===== src/rtl/ws_slave_ch_pkg.sv =====
// Shared types for the slave-channel recorder: FSM state encoding used by the
// recorder and visible on its debug port.
package ws_slave_ch_pkg;

  typedef enum logic [1:0] {
    ST_IDLE  = 2'd0,
    ST_ARMED = 2'd1,
    ST_DRAIN = 2'd2
  } ws_state_e;

endpackage


===== src/rtl/ws_slave_ch_edge_det.sv =====
// Input synchronizer, antibounce delay line and registered edge/polarity strobe.
// Latency from ch to o_edge is Na+3 clocks, matching the trigger channel.
module ws_slave_ch_edge_det #(
  parameter int Na = 5
) (
  input  logic clk,
  input  logic rst_n,
  input  logic i_ch,
  output logic o_edge,
  output logic o_pol
);

  logic          r_ch_sync;
  logic [Na-1:0] r_dl;
  logic          r_s_ch;
  logic          r_ss_ch;
  logic          r_edge;
  logic          r_pol;
  logic          w_stable;

  assign w_stable = (r_dl == '0) || (r_dl == '1);

  // s_ch only follows the line once the whole delay line agrees, so any
  // s_ch/ss_ch difference is already a debounced edge.
  always_ff @(posedge clk or negedge rst_n) begin
    if (!rst_n) begin
      r_ch_sync <= 1'b0;
      r_dl      <= '0;
      r_s_ch    <= 1'b0;
      r_ss_ch   <= 1'b0;
      r_edge    <= 1'b0;
      r_pol     <= 1'b0;
    end else begin
      r_ch_sync <= i_ch;
      r_dl      <= {r_dl[Na-2:0], r_ch_sync};
      if (w_stable) begin
        r_s_ch <= r_dl[Na-1];
      end
      r_ss_ch <= r_s_ch;
      r_edge  <= (r_s_ch != r_ss_ch);
      r_pol   <= r_s_ch;
    end
  end

  assign o_edge = r_edge;
  assign o_pol  = r_pol;

endmodule


===== src/rtl/ws_slave_ch.sv =====
// Slave-channel recorder: stores timestamped edges of ch inside each trigger
// window and drains a header word plus one word per edge over valid/ready.
module ws_slave_ch
  import ws_slave_ch_pkg::*;
#(
  parameter int Nm = 16,
  parameter int Nc = 32,
  parameter int Na = 5,
  parameter int Nb = 3
) (
  input  logic          clk,
  input  logic          rst_n,
  input  logic          ch,
  input  logic          st_start,
  input  logic          st_rdy,
  input  logic [Nm-1:0] m_cnt,
  input  logic [Nc-1:0] p_cnt,
  output logic          out_valid,
  input  logic          out_ready,
  output logic          out_hdr,
  output logic [Nc-1:0] out_data,
  output logic [Nb:0]   out_cnt,
  output logic          out_ovf,
  output logic          st_miss,
  output ws_state_e     dbg_state
);

  // Stream handshake: a word transfers on a clock edge where out_valid and
  // out_ready are both high; out_valid never drops and the word never changes
  // while waiting for out_ready.

  localparam int          DEPTH   = 1 << Nb;
  localparam logic [Nb:0] CNT_ONE = (Nb+1)'(1);

  ws_state_e     r_state;
  logic [Nm:0]   r_buf [DEPTH];
  logic [Nb:0]   r_cnt;
  logic [Nb:0]   r_rd;
  logic          r_ovf;
  logic [Nc-1:0] r_p_lat;
  logic          r_out_valid;
  logic          r_out_hdr;
  logic [Nc-1:0] r_out_data;
  logic [Nb:0]   r_out_cnt;
  logic          r_out_ovf;
  logic          r_st_miss;

  logic          w_edge;
  logic          w_pol;
  logic          w_armed_edge;
  logic          w_full;
  logic          w_store;
  logic [Nb:0]   w_cnt_nxt;
  logic          w_ovf_nxt;
  logic          w_hs;
  logic          w_last;

  ws_slave_ch_edge_det #(.Na(Na)) u_edge_det (
    .clk    (clk),
    .rst_n  (rst_n),
    .i_ch   (ch),
    .o_edge (w_edge),
    .o_pol  (w_pol)
  );

  // The count doubles as the write pointer; its MSB marks a full buffer.
  assign w_armed_edge = (r_state == ST_ARMED) && !st_start && w_edge;
  assign w_full       = r_cnt[Nb];
  assign w_store      = w_armed_edge && !w_full;
  assign w_cnt_nxt    = w_store ? (r_cnt + CNT_ONE) : r_cnt;
  assign w_ovf_nxt    = r_ovf | (w_armed_edge & w_full);
  assign w_hs         = r_out_valid & out_ready;
  assign w_last       = (r_rd == r_cnt);

  always_ff @(posedge clk or negedge rst_n) begin
    if (!rst_n) begin
      r_state     <= ST_IDLE;
      for (int i = 0; i < DEPTH; i++) begin
        r_buf[i] <= '0;
      end
      r_cnt       <= '0;
      r_rd        <= '0;
      r_ovf       <= 1'b0;
      r_p_lat     <= '0;
      r_out_valid <= 1'b0;
      r_out_hdr   <= 1'b0;
      r_out_data  <= '0;
      r_out_cnt   <= '0;
      r_out_ovf   <= 1'b0;
      r_st_miss   <= 1'b0;
    end else begin
      r_st_miss <= 1'b0;
      case (r_state)
        ST_IDLE: begin
          if (st_start) begin
            r_state <= ST_ARMED;
            r_p_lat <= p_cnt;
            r_cnt   <= '0;
            r_ovf   <= 1'b0;
          end
        end
        ST_ARMED: begin
          if (st_start) begin
            r_p_lat <= p_cnt;
            r_cnt   <= '0;
            r_ovf   <= 1'b0;
          end else begin
            if (w_store) begin
              r_buf[r_cnt[Nb-1:0]] <= {w_pol, m_cnt};
            end
            r_cnt <= w_cnt_nxt;
            r_ovf <= w_ovf_nxt;
            // Header uses the next count so a same-cycle edge is reported.
            if (st_rdy) begin
              r_state     <= ST_DRAIN;
              r_rd        <= '0;
              r_out_valid <= 1'b1;
              r_out_hdr   <= 1'b1;
              r_out_data  <= r_p_lat;
              r_out_cnt   <= w_cnt_nxt;
              r_out_ovf   <= w_ovf_nxt;
            end
          end
        end
        ST_DRAIN: begin
          if (st_start) begin
            r_st_miss <= 1'b1;
          end
          if (w_hs) begin
            if (w_last) begin
              r_state     <= ST_IDLE;
              r_out_valid <= 1'b0;
              r_out_hdr   <= 1'b0;
              r_out_data  <= '0;
              r_out_cnt   <= '0;
              r_out_ovf   <= 1'b0;
            end else begin
              r_out_hdr  <= 1'b0;
              r_out_cnt  <= '0;
              r_out_ovf  <= 1'b0;
              r_out_data <= Nc'(r_buf[r_rd[Nb-1:0]]);
              r_rd       <= r_rd + CNT_ONE;
            end
          end
        end
        default: begin
          r_state <= ST_IDLE;
        end
      endcase
    end
  end

  assign out_valid = r_out_valid;
  assign out_hdr   = r_out_hdr;
  assign out_data  = r_out_data;
  assign out_cnt   = r_out_cnt;
  assign out_ovf   = r_out_ovf;
  assign st_miss   = r_st_miss;
  assign dbg_state = r_state;

endmodule


===== config.mk =====
export PLATFORM = asap7
export DESIGN_NAME = ws_slave_ch
export DESIGN_NICKNAME = d
export VERILOG_FILES = /design/src/rtl/ws_slave_ch_pkg.sv /design/src/rtl/ws_slave_ch_edge_det.sv /design/src/rtl/ws_slave_ch.sv
export SDC_FILE = /design/constraint.sdc
export NUM_CORES = 1
export LEC_CHECK = 0
export BUFFER_PORTS_ARGS = -buffer_cell BUFx2_ASAP7_75t_R
export CAP_MARGIN = 20
export CORE_UTILIZATION = 65
export CORNER = TC
export CTS_CLUSTER_SIZE = 14
export DETAILED_ROUTE_END_ITERATION = 7
export PLACE_DENSITY = 0.93
export SYNTH_ARGS = -nofsm -noshare
export SYNTH_HDL_FRONTEND = slang
export SYNTH_SLANG_ARGS = --single-unit
export TNS_END_PERCENT = 100

===== constraint.sdc =====
# times in ps, capacitances in fF
create_clock -name clk -period 820 [get_ports clk]
set_input_delay 123 -clock clk [delete_from_list [all_inputs] [get_ports clk]]
set_output_delay 123 -clock clk [all_outputs]
set_load 2 [all_outputs]

# Yosys cells after proc, flatten, opt, wreduce, memory -nomap -nowiden
# Index checks and enable logic that the tools add are counted.
classes:
  add_sub_neg: 2
  magnitude_cmp: 3
  eq_ne: 11
  n_mux: 45
  bitwise: 6
  n_reduce_logical: 19
op_table:
  columns: ["operator", "count"]
  rows:
  - ["bitwise mux 136 bit", 1]
  - ["2-to-1 mux 32 bit", 3]
  - ["2-to-1 mux 17 bit", 4]
  - ["case mux 32 bit (2 select lines)", 1]
  - ["binary-select mux 17 bit (select 3 bit)", 1]
  - ["demux 17 bit (select 3 bit)", 1]
  - ["2-to-1 mux 4 bit", 10]
  - ["case mux 4 bit (2 select lines)", 3]
  - ["AND reduction 5 bit", 3]
  - ["!= test 2 bit, second input constant", 6]
  - ["2-to-1 mux 1 bit", 11]
  - ["2-to-1 mux 2 bit", 5]
  - ["adder 4 x 1 -> 4 bit, second input constant", 2]
  - [">= comparator 4 bit, second input constant", 2]
  - ["NOT 3 -> 4 bit", 2]
  - ["case mux 1 bit (2 select lines)", 4]
  - ["case mux 2 bit (3 select lines)", 1]
  - ["== test 5 bit, second input constant", 1]
  - ["logical NOT 5 bit", 1]
  - ["== test 4 bit", 1]
  - ["logical AND 1 bit", 4]
  - ["< comparator 4 x 1 -> 1 bit, second input constant", 1]
  - ["AND reduction 2 bit", 2]
  - ["AND reduction 4 bit", 1]
  - ["other kinds (12)", 15]
word_totals:
  ff_bits: 228
  in_bits: 54

# Depth between registers and ports, before layout
# Gate-level depths: netlist (run 1).
depth:
  word_depth: 8
  mapped_depth: 8
  mapped_depth_nobuf: 4

# Cells and area by module
# Synthesis (run 1) repeated with hierarchy kept, for this count alone.
hier_totals:
  hier_cells: 1141
  area_unflattened_um2: 166.649
modules_own_cells:
  columns: ["module", "n_inst", "cells_per_inst", "area_per_inst_um2", "seq_area_each_um2"]
  rows:
  - ["ws_slave_ch", 1, 1118, 162.173, 83.019]
  - ["ws_slave_ch_edge_det", 1, 23, 4.476, 3.412]

# Worst setup path after synthesis (run 1)
# OpenSTA, ideal clock, no wires.
synth_path:
  kind: "input -> register"
  start: "input port st_start"
  end: "register r_buf[19] (netlist name)"
  setup_ps: 27.5
  arrival_time_ps: 319.9
  t_required_ps: 792.5
  setup_slack_ps: 472.6
  cell_stages: 7
  n_path_buf: 3
  cell_sequence: "BUFx6f > OR2x2 > OR5x1 > BUFx6f > BUFx2 > OR4x1 > OAI21x1"
synth_between:
  elab_chain_cells: 5
  word_cells_on_any_way: 6
  cone_classes: "bitwise: 1; reduce/logical: 5"
synth_lines:
  columns: ["item", "line_no", "rtl"]
  rows:
  - ["start, declared", "ws_slave_ch.sv:14", "input logic st_start,"]
  - ["logical NOT 1 bit", "ws_slave_ch.sv:67", "assign w_armed_edge = (r_state == ST_ARMED) && !st_start && w_edge;"]
  - ["logical AND 1 bit (2 in a row)", "ws_slave_ch.sv:67", null]
  - ["logical AND 1 bit", "ws_slave_ch.sv:69", "assign w_store = w_armed_edge && !w_full;"]
  - ["AND reduction 3 bit (no source line) (*)", null, null]
  - ["end signal, assigned by index", "ws_slave_ch.sv:109", "r_buf[r_cnt[Nb-1:0]] <= {w_pol, m_cnt};"]
  - ["end, declared", "ws_slave_ch.sv:36", "logic [Nm:0] r_buf [DEPTH];"]
# Mark *: on every way between the ends. The rest lies on a longest branch, timed or not.
# A chain may end at the register's enable or synchronous reset.

# Final worst setup path (run 1)
layout_path:
  start: "register r_state[1], in the netlist dbg_state[1]"
  end: "register r_out_data[25], in the netlist out_data[25]"
layout_between:
  elab_chain_cells: 3
  word_cells_on_any_way: 8
  cone_classes: "eq/ne: 5; mux: 1; reduce/logical: 2"
layout_lines:
  columns: ["item", "line_no", "rtl"]
  rows:
  - ["start, declared", "ws_slave_ch.sv:35", "ws_state_e r_state;"]
  - ["start signal, assigned", "ws_slave_ch.sv:77", "r_state <= ST_IDLE;"]
  - ["start signal, assigned", "ws_slave_ch.sv:96", "r_state <= ST_ARMED;"]
  - ["start signal, assigned", "ws_slave_ch.sv:115", "r_state <= ST_DRAIN;"]
  - ["== test 2 bit / == test 2 x 1 -> 1 bit (equally long branches)", "ws_slave_ch.sv:93", "case (r_state)"]
  - ["!= test 2 bit (no source line) / nonzero test 2 bit (equally long branches)", null, null]
  - ["AND reduction 4 bit (no source line)", null, null]
  - ["end signal, assigned", "ws_slave_ch.sv:119", "r_out_data <= r_p_lat;"]
  - ["end signal, assigned", "ws_slave_ch.sv:141", "r_out_data <= Nc'(r_buf[r_rd[Nb-1:0]]);"]
  - ["end, declared", "ws_slave_ch.sv:43", "logic [Nc-1:0] r_out_data;"]
# Parallel ways exist; a longest one is shown, timed or not.

==> flow_summary.toml, run 1 <==
[pwr]
p_comb_share_pct = 33.1
p_seq_share_pct = 38.2
vdd_drop_max_mv = 3.97
p_leak_nw = 138
p_sw_share_pct = 33.6
intPower_w = 0.000627
power.density_mw_per_mm2 = 4850
clkPwrFrac_pct = 28.7
switchingPower_w = 0.000318

[placed_design]
placed_area_sq_um = 188
gp_congestion = 0.575
dp.cells = 1548
io_buffer_count = 95
dpl.hpwl_um = 2350

[logic_synthesis]
syn-cell-area_sq_um = 174
synth_warnings = 1
syn_area_per_cell_sq_um = 0.145
synth_top_area_share_pct = 49.7
synth_cell_types = 31
synth_cells = 1198
yosysSeqAreaShare_pct = 49.7
synth_area_leaders = "DFFASRHQNx1, AO21x1, AND4x1"
synth_ff_type = "DFFASRHQNx1"
ys_ff_latch = 228
synth.largest_area_cell = "DFFASRHQNx1"
async_flop_share_pct = 100

[critical_path]
arrival_ps = 588
cp_max_fo = 32
cp_num_buf_inv = 2
crit_family = "simple AND/OR/NAND/NOR gates"
cp-end-kind = "flop"
cp.depth = 5
r2r_start = "dbg_state[1]$_DFFE_PN0P_"
reg2reg_to = "out_data[25]$_DFFE_PN0P_"
path_class = "flop to flop"
worstPathCellList = "INVx2 -> OR3x1 -> BUFx6f -> NAND2x2 -> OAI22x1"
critPathMaxStageDelay_ps = 158
worstSetupStartpoint = "dbg_state[1]$_DFFE_PN0P_"
rrSetupSlack_ps = 317
worstSetupEndpoint = "out_data[25]$_DFFE_PN0P_"
critPathSlowestCell = "DFFASRHQNx1"
cp_data_required_time_ps = 905
start_kind = "flop"
r2r_cells = 5

[detailed_routing]
wl_um = 3780
wl_m3_um = 2010
vias = 12400
drtPass1Iterations = 4
routedWlPerCell_um = 2.37
wl_m4_um = 598
via_per_inst = 7.76
drt_iter0_markers = 422
drt-m2-wl_um = 1070
ant_nets = 0
drc_errors = 0

[floorplan]
fp-row-count = 60
die_w_um = 18.4
die-area_sq_um = 337
start_util_pct = 65.9
io_pins = 96
die_h_um = 18.4
core_sq_um = 264

[clock_network]
holdBufCountCts = 0
h-tree-depth = 1
clk_pin_slew_ps = 16
tritoncts = "done"
cts_setup_buffers = 0
root_buffer = "BUFx4"
cts.sinks = 228
cts_made_buffers = 27
clock_path_buffers = 3
clock_latency_ps = 101
ctsResizeCount = 0

[timing]
fin_crit_ps = 503
period_share_pct = 61.3
maxSlewHeadroom_pct = -63.0
finalSetupTns_ps = 0
fmax_mhz = 1990
rsz0062_at_grt = "no"
finClkSkew_ps = 8.93
hold_viol = 0
slew_violations = 106
setup_viol = 0
tightestPinTransition_ps = 522

[global_routing]
first_global_vias = 11100
grt_use_total_pct = 13.1
grt_max_degree = 146
grt_first_pass_wirelength_um = 5810
m2_usage_pct = 29.6
grt_busiest_layer = "M2"
use_m4_pct = 3.34
grtUsagem3_pct = 28.8
grt_overflow = 0

[run]
maxCapViolCount = 0

[finish]
num_antenna_cells = 0
syn2layout_area_growth_pct = 11.9
final_nets = 1511
num-fill-cells = 1148
stdcell_area_sq_um = 195
seqCellArea_sq_um = 86.4
multi_input_area_sq_um = 70.7
layoutNonFillerInstCount = 1595
drive_above_1_share_pct = 24.5

[worst_hold_path]
min_path_type = "input pin to async pin"

[outcome]
outcome = "finished, violations left"
failed_checks = "max-slew violations"
[kinds of logic after synthesis]
family,count (synthesis),share of synthesized area [%]
AOI/OAI and AO/OA,362,23.9
buffers and inverters,307,9.69
and+or+nand+nor,289,15.7
DFF,228,49.7
xor gates and xnor gates,11,1.01
other,1,0.0251
[registers in the layout (all words and copies together), names as in the netlist]
name and cells:
out_cnt 4, st_miss 1, u_edge_det.o_pol 1, u_edge_det.r_dl 5, out_data 32, r_rd 4, r_ovf 1, r_buf 136
out_valid 1, u_edge_det.r_s_ch 1, out_ovf 1, u_edge_det.r_ch_sync 1, r_cnt 4, out_hdr 1, u_edge_det.o_edge 1, dbg_state 2
r_p_lat 32
[worst min-delay path by stage]
stage                                    from                             end  slack (ps)  cells after the start
6_report                                rst_n          r_buf[110]$_DFFE_PN0P_          17                      1
5_1_grt                                    ch  u_edge_det.r_ch_sync$_DFF_PN0_          16                      1
4_1_cts                                    ch  u_edge_det.r_ch_sync$_DFF_PN0_          21                      1
3_5_place_dp   u_edge_det.r_ch_sync$_DFF_PN0_    u_edge_det.r_dl[0]$_DFF_PN0_          49                      1
3_3_place_gp   u_edge_det.r_ch_sync$_DFF_PN0_    u_edge_det.r_dl[0]$_DFF_PN0_          48                      1
2_1_floorplan  u_edge_det.r_ch_sync$_DFF_PN0_    u_edge_det.r_dl[0]$_DFF_PN0_          47                      1
[stage by stage]
step                      setup slack, ps  power, W  utilization [%]  hold WS, ps
final                                 317  0.000945             73.7         16.9
after global routing                  311  0.000970             73.7         16.5
after CTS                             334  0.000942             73.7         20.5
after detailed placement              300  0.000675             71.1         49.2
after global placement                310  0.000669             71.1         47.6
after floorplan                       473  0.000607                -         46.6
[power groups by stage]
stage          sequential, W  combinational [W]  clock, W
3_5_place_dp        0.000365           0.000309         0
4_1_cts             0.000360           0.000310  0.000271
2_1_floorplan       0.000357           0.000250         0
5_1_grt             0.000363           0.000325  0.000282
3_3_place_gp        0.000364           0.000305         0
6_report            0.000361           0.000313  0.000271
[area by class of cell]
class	instances	share of cell area (%)
flip-flops and latches	228	44.4
multi-input cells	662	36.3
tie cells	228	5.12
inverters	204	4.60
repair buffers	106	4.21
clock buffers	45	3.50
well taps	120	1.80
clock inverters	2	0.0899
[cell usage in the layout, fill, tap and decap left out, drive strengths merged, types with 18 or more instances in the layout]
master and instances:
OR3 41, INV 206, AO31 34, OR4 22, NOR2 35, OA21 64
NAND2 72, AO21 153, OA211 71, BUF 151, TIEHI 228, DFFASRHQN 228
OAI22 18, AND4 90
[cells in the mapped netlist (4+ instances only)]
master,n
OAI21x1,6
OA211x2,71
BUFx2,91
AO21x1,139
XNOR2x2,6
OA21x2,64
OR4x1,22
XOR2x2,5
AND4x1,90
DFFASRHQNx1,228
AND2x2,8
AND5x1,5
NAND2x1,71
AO31x2,34
BUFx3,8
OR3x1,39
AOI21x1,13
OAI22x1,18
INVx1,203
AND3x1,10
OR5x1,4
BUFx6f,4
AO21x2,14
NOR2x1,35
[routing by layer]
layer,share of wire [%],up-vias
M4,16,121
M2,28,6705
M5,2.7,4
M6,0.079,0
M3,53,1165
M7,0,-
M1,-,4383
Power figures use the tool's default switching activity.
==> run 2, diff against run 1 <==
--- a/config.mk
+++ b/config.mk
@@ -7,11 +7,11 @@
 export LEC_CHECK = 0
 export BUFFER_PORTS_ARGS = -buffer_cell BUFx2_ASAP7_75t_R
 export CAP_MARGIN = 20
-export CORE_UTILIZATION = 65
+export CORE_UTILIZATION = 55
 export CORNER = TC
 export CTS_CLUSTER_SIZE = 14
 export DETAILED_ROUTE_END_ITERATION = 7
-export PLACE_DENSITY = 0.93
+export PLACE_DENSITY = 0.84
 export SYNTH_ARGS = -nofsm -noshare
 export SYNTH_HDL_FRONTEND = slang
 export SYNTH_SLANG_ARGS = --single-unit
==> constraint.sdc (replaced) <==
# times in ps, capacitances in fF
create_clock -name clk -period 420 [get_ports clk]
set_input_delay 63 -clock clk [delete_from_list [all_inputs] [get_ports clk]]
set_output_delay 63 -clock clk [all_outputs]
set_load 2 [all_outputs]
==> run 2 against run 1 <==
Effect of this change:
- the flow now finishes without violations
- non-clock buffer count rose by 105
- register-to-register slack got worse by 250 ps
- total power rose by 94%
- via count rose by 4.2%
- global-route usage fell by 0.83 points
- critical path depth did not move
- setup slack got worse by 250 ps
- clock skew fell by 1.4 ps
==> flow_summary.toml, run 2 (synthesis gave the netlist of run 1 again) <==
[timing]
hold_viol = 0
fin_crit_ps = 357
tightestPinTransition_ps = 252
setup_viol = 0
finClkSkew_ps = 7.52
maxSlewHeadroom_pct = 21.2
holdWs_ps = 2.83
rsz0062_at_grt = "no"
finalSetupTns_ps = 0
fmax_mhz = 2800
slew_violations = 0
period_share_pct = 85.1

[pwr]
p_leak_nw = 148
power.density_mw_per_mm2 = 9070
vdd_drop_max_mv = 3.05
design_power_total_w = 0.00184

[floorplan]
die-area_sq_um = 391
core_sq_um = 311
io_pins = 96
die_w_um = 19.8
start_util_pct = 56.0
die_h_um = 19.8
fp-row-count = 65

[outcome]
outcome = "finished clean"

[finish]
final_nets = 1616
fin_util_pct = 65.2
layout_common_cells = "DFFASRHQNx1, TIEHIx1, INVx1"
syn2layout_area_growth_pct = 16.5
num_antenna_cells = 0
largest_reg_flops = 136
num-fill-cells = 1417
largest-register = "r_buf"
drive_above_1_share_pct = 29.4

[placed_design]
io_buffer_count = 95
dpl.hpwl_um = 2470
gp_congestion = 0.577

[critical_path]
start_kind = "flop"
cp_data_required_time_ps = 499
path_class = "flop to flop"
arrival_ps = 436
cp_max_fo = 52
cp-end-kind = "flop"
r2r_cells = 5

[run]
maxCapViolCount = 0

[global_routing]
grt_overflow = 0
first_global_vias = 11600
grt_use_total_pct = 12.3
grt_first_pass_wirelength_um = 6140
grt_max_degree = 143

[clock_network]
clock_latency_ps = 101
cts.sinks = 228
clock_path_buffers = 3
clk_pin_slew_ps = 16
cts_made_buffers = 27
h-tree-depth = 1
tritoncts = "done"
ctsResizeCount = 0
root_buffer = "BUFx4"

[detailed_routing]
via_per_inst = 7.56
vias = 12900
drt_iter0_markers = 496
drtPass1Iterations = 4
ant_nets = 0
wl_um = 4050
routedWlPerCell_um = 2.37
drc_errors = 0

[worst_hold_path]
min_path_type = "input pin to async pin"
run 2: power breakdown:
group | internal [W] | switching (W) | total [W]
combinational | 0.000311 | 0.000328 | 0.000639
clock | 0.000278 | 0.000221 | 0.000499
sequential | 0.000623 | 0.0000766 | 0.000700
total | 0.00121 | 0.000626 | 0.00184
run 2: routing by layer:
| metal | track usage [%] | routed length [um] | vias up |
|---|---|---|---|
| M7 | 0 | 0 | - |
| M2 | 28.2 | 1190 | 7017 |
| M5 | 2.49 | 141 | 2 |
| M4 | 2.65 | 605 | 141 |
| M1 | - | - | 4589 |
| M6 | 0 | 2 | 0 |
| M3 | 26.4 | 2110 | 1148 |
run 2: critical path: stages (launching register included):
cell	delay (ps)
DFFASRHQNx1	98
BUFx3	56
AND2x2	57
BUFx10	46
NOR2x1	24
AO21x1	22
run 2: area by class of cell:
| cell class | instances | area (sq um) | area share [%] |
|---|---|---|---|
| clock buffer | 42 | 6.27 | 3.09 |
| inverter | 204 | 8.95 | 4.42 |
| timing repair buffer | 211 | 16.5 | 8.15 |
| clock inverter | 1 | 0.0729 | 0.0360 |
| tap | 130 | 3.79 | 1.87 |
| sequential | 228 | 86.4 | 42.6 |
| tie | 228 | 9.97 | 4.92 |
| multi-input combinational | 662 | 70.7 | 34.9 |
run 2: timing repair:
item / CTS / global route
hold endpoints to repair: 162 / 13
setup buffers: 0 / 0
hold buffers: 76 / 11
run 2: stage by stage:
step	setup slack, ps	std cells	cell area [sq um]
2_1_floorplan	133	1425	184
3_3_place_gp	86.4	1576	190
5_1_grt	54.2	1706	203
3_5_place_dp	80.1	1576	190
4_1_cts	71.4	1695	202
6_report	62.7	1706	203
run 2: worst paths after layout:
| kind | endpoint | slack, ps | start |
|---|---|---|---|
| max | r_p_lat[21]$_DFFE_PN0P_ | 63 | dbg_state[1]$_DFFE_PN0P_ |
| min | r_buf[110]$_DFFE_PN0P_ | 3 | rst_n |
| max reg2reg | r_p_lat[21]$_DFFE_PN0P_ | 63 | dbg_state[1]$_DFFE_PN0P_ |
| min reg2reg | u_edge_det.r_dl[0]$_DFF_PN0_ | 44 | u_edge_det.r_ch_sync$_DFF_PN0_ |
| max in group asynchronous | r_buf[85]$_DFFE_PN0P_ | 299 | rst_n |
| min in group clk | r_buf[10]$_DFFE_PN0P_ | 9 | m_cnt[10] |
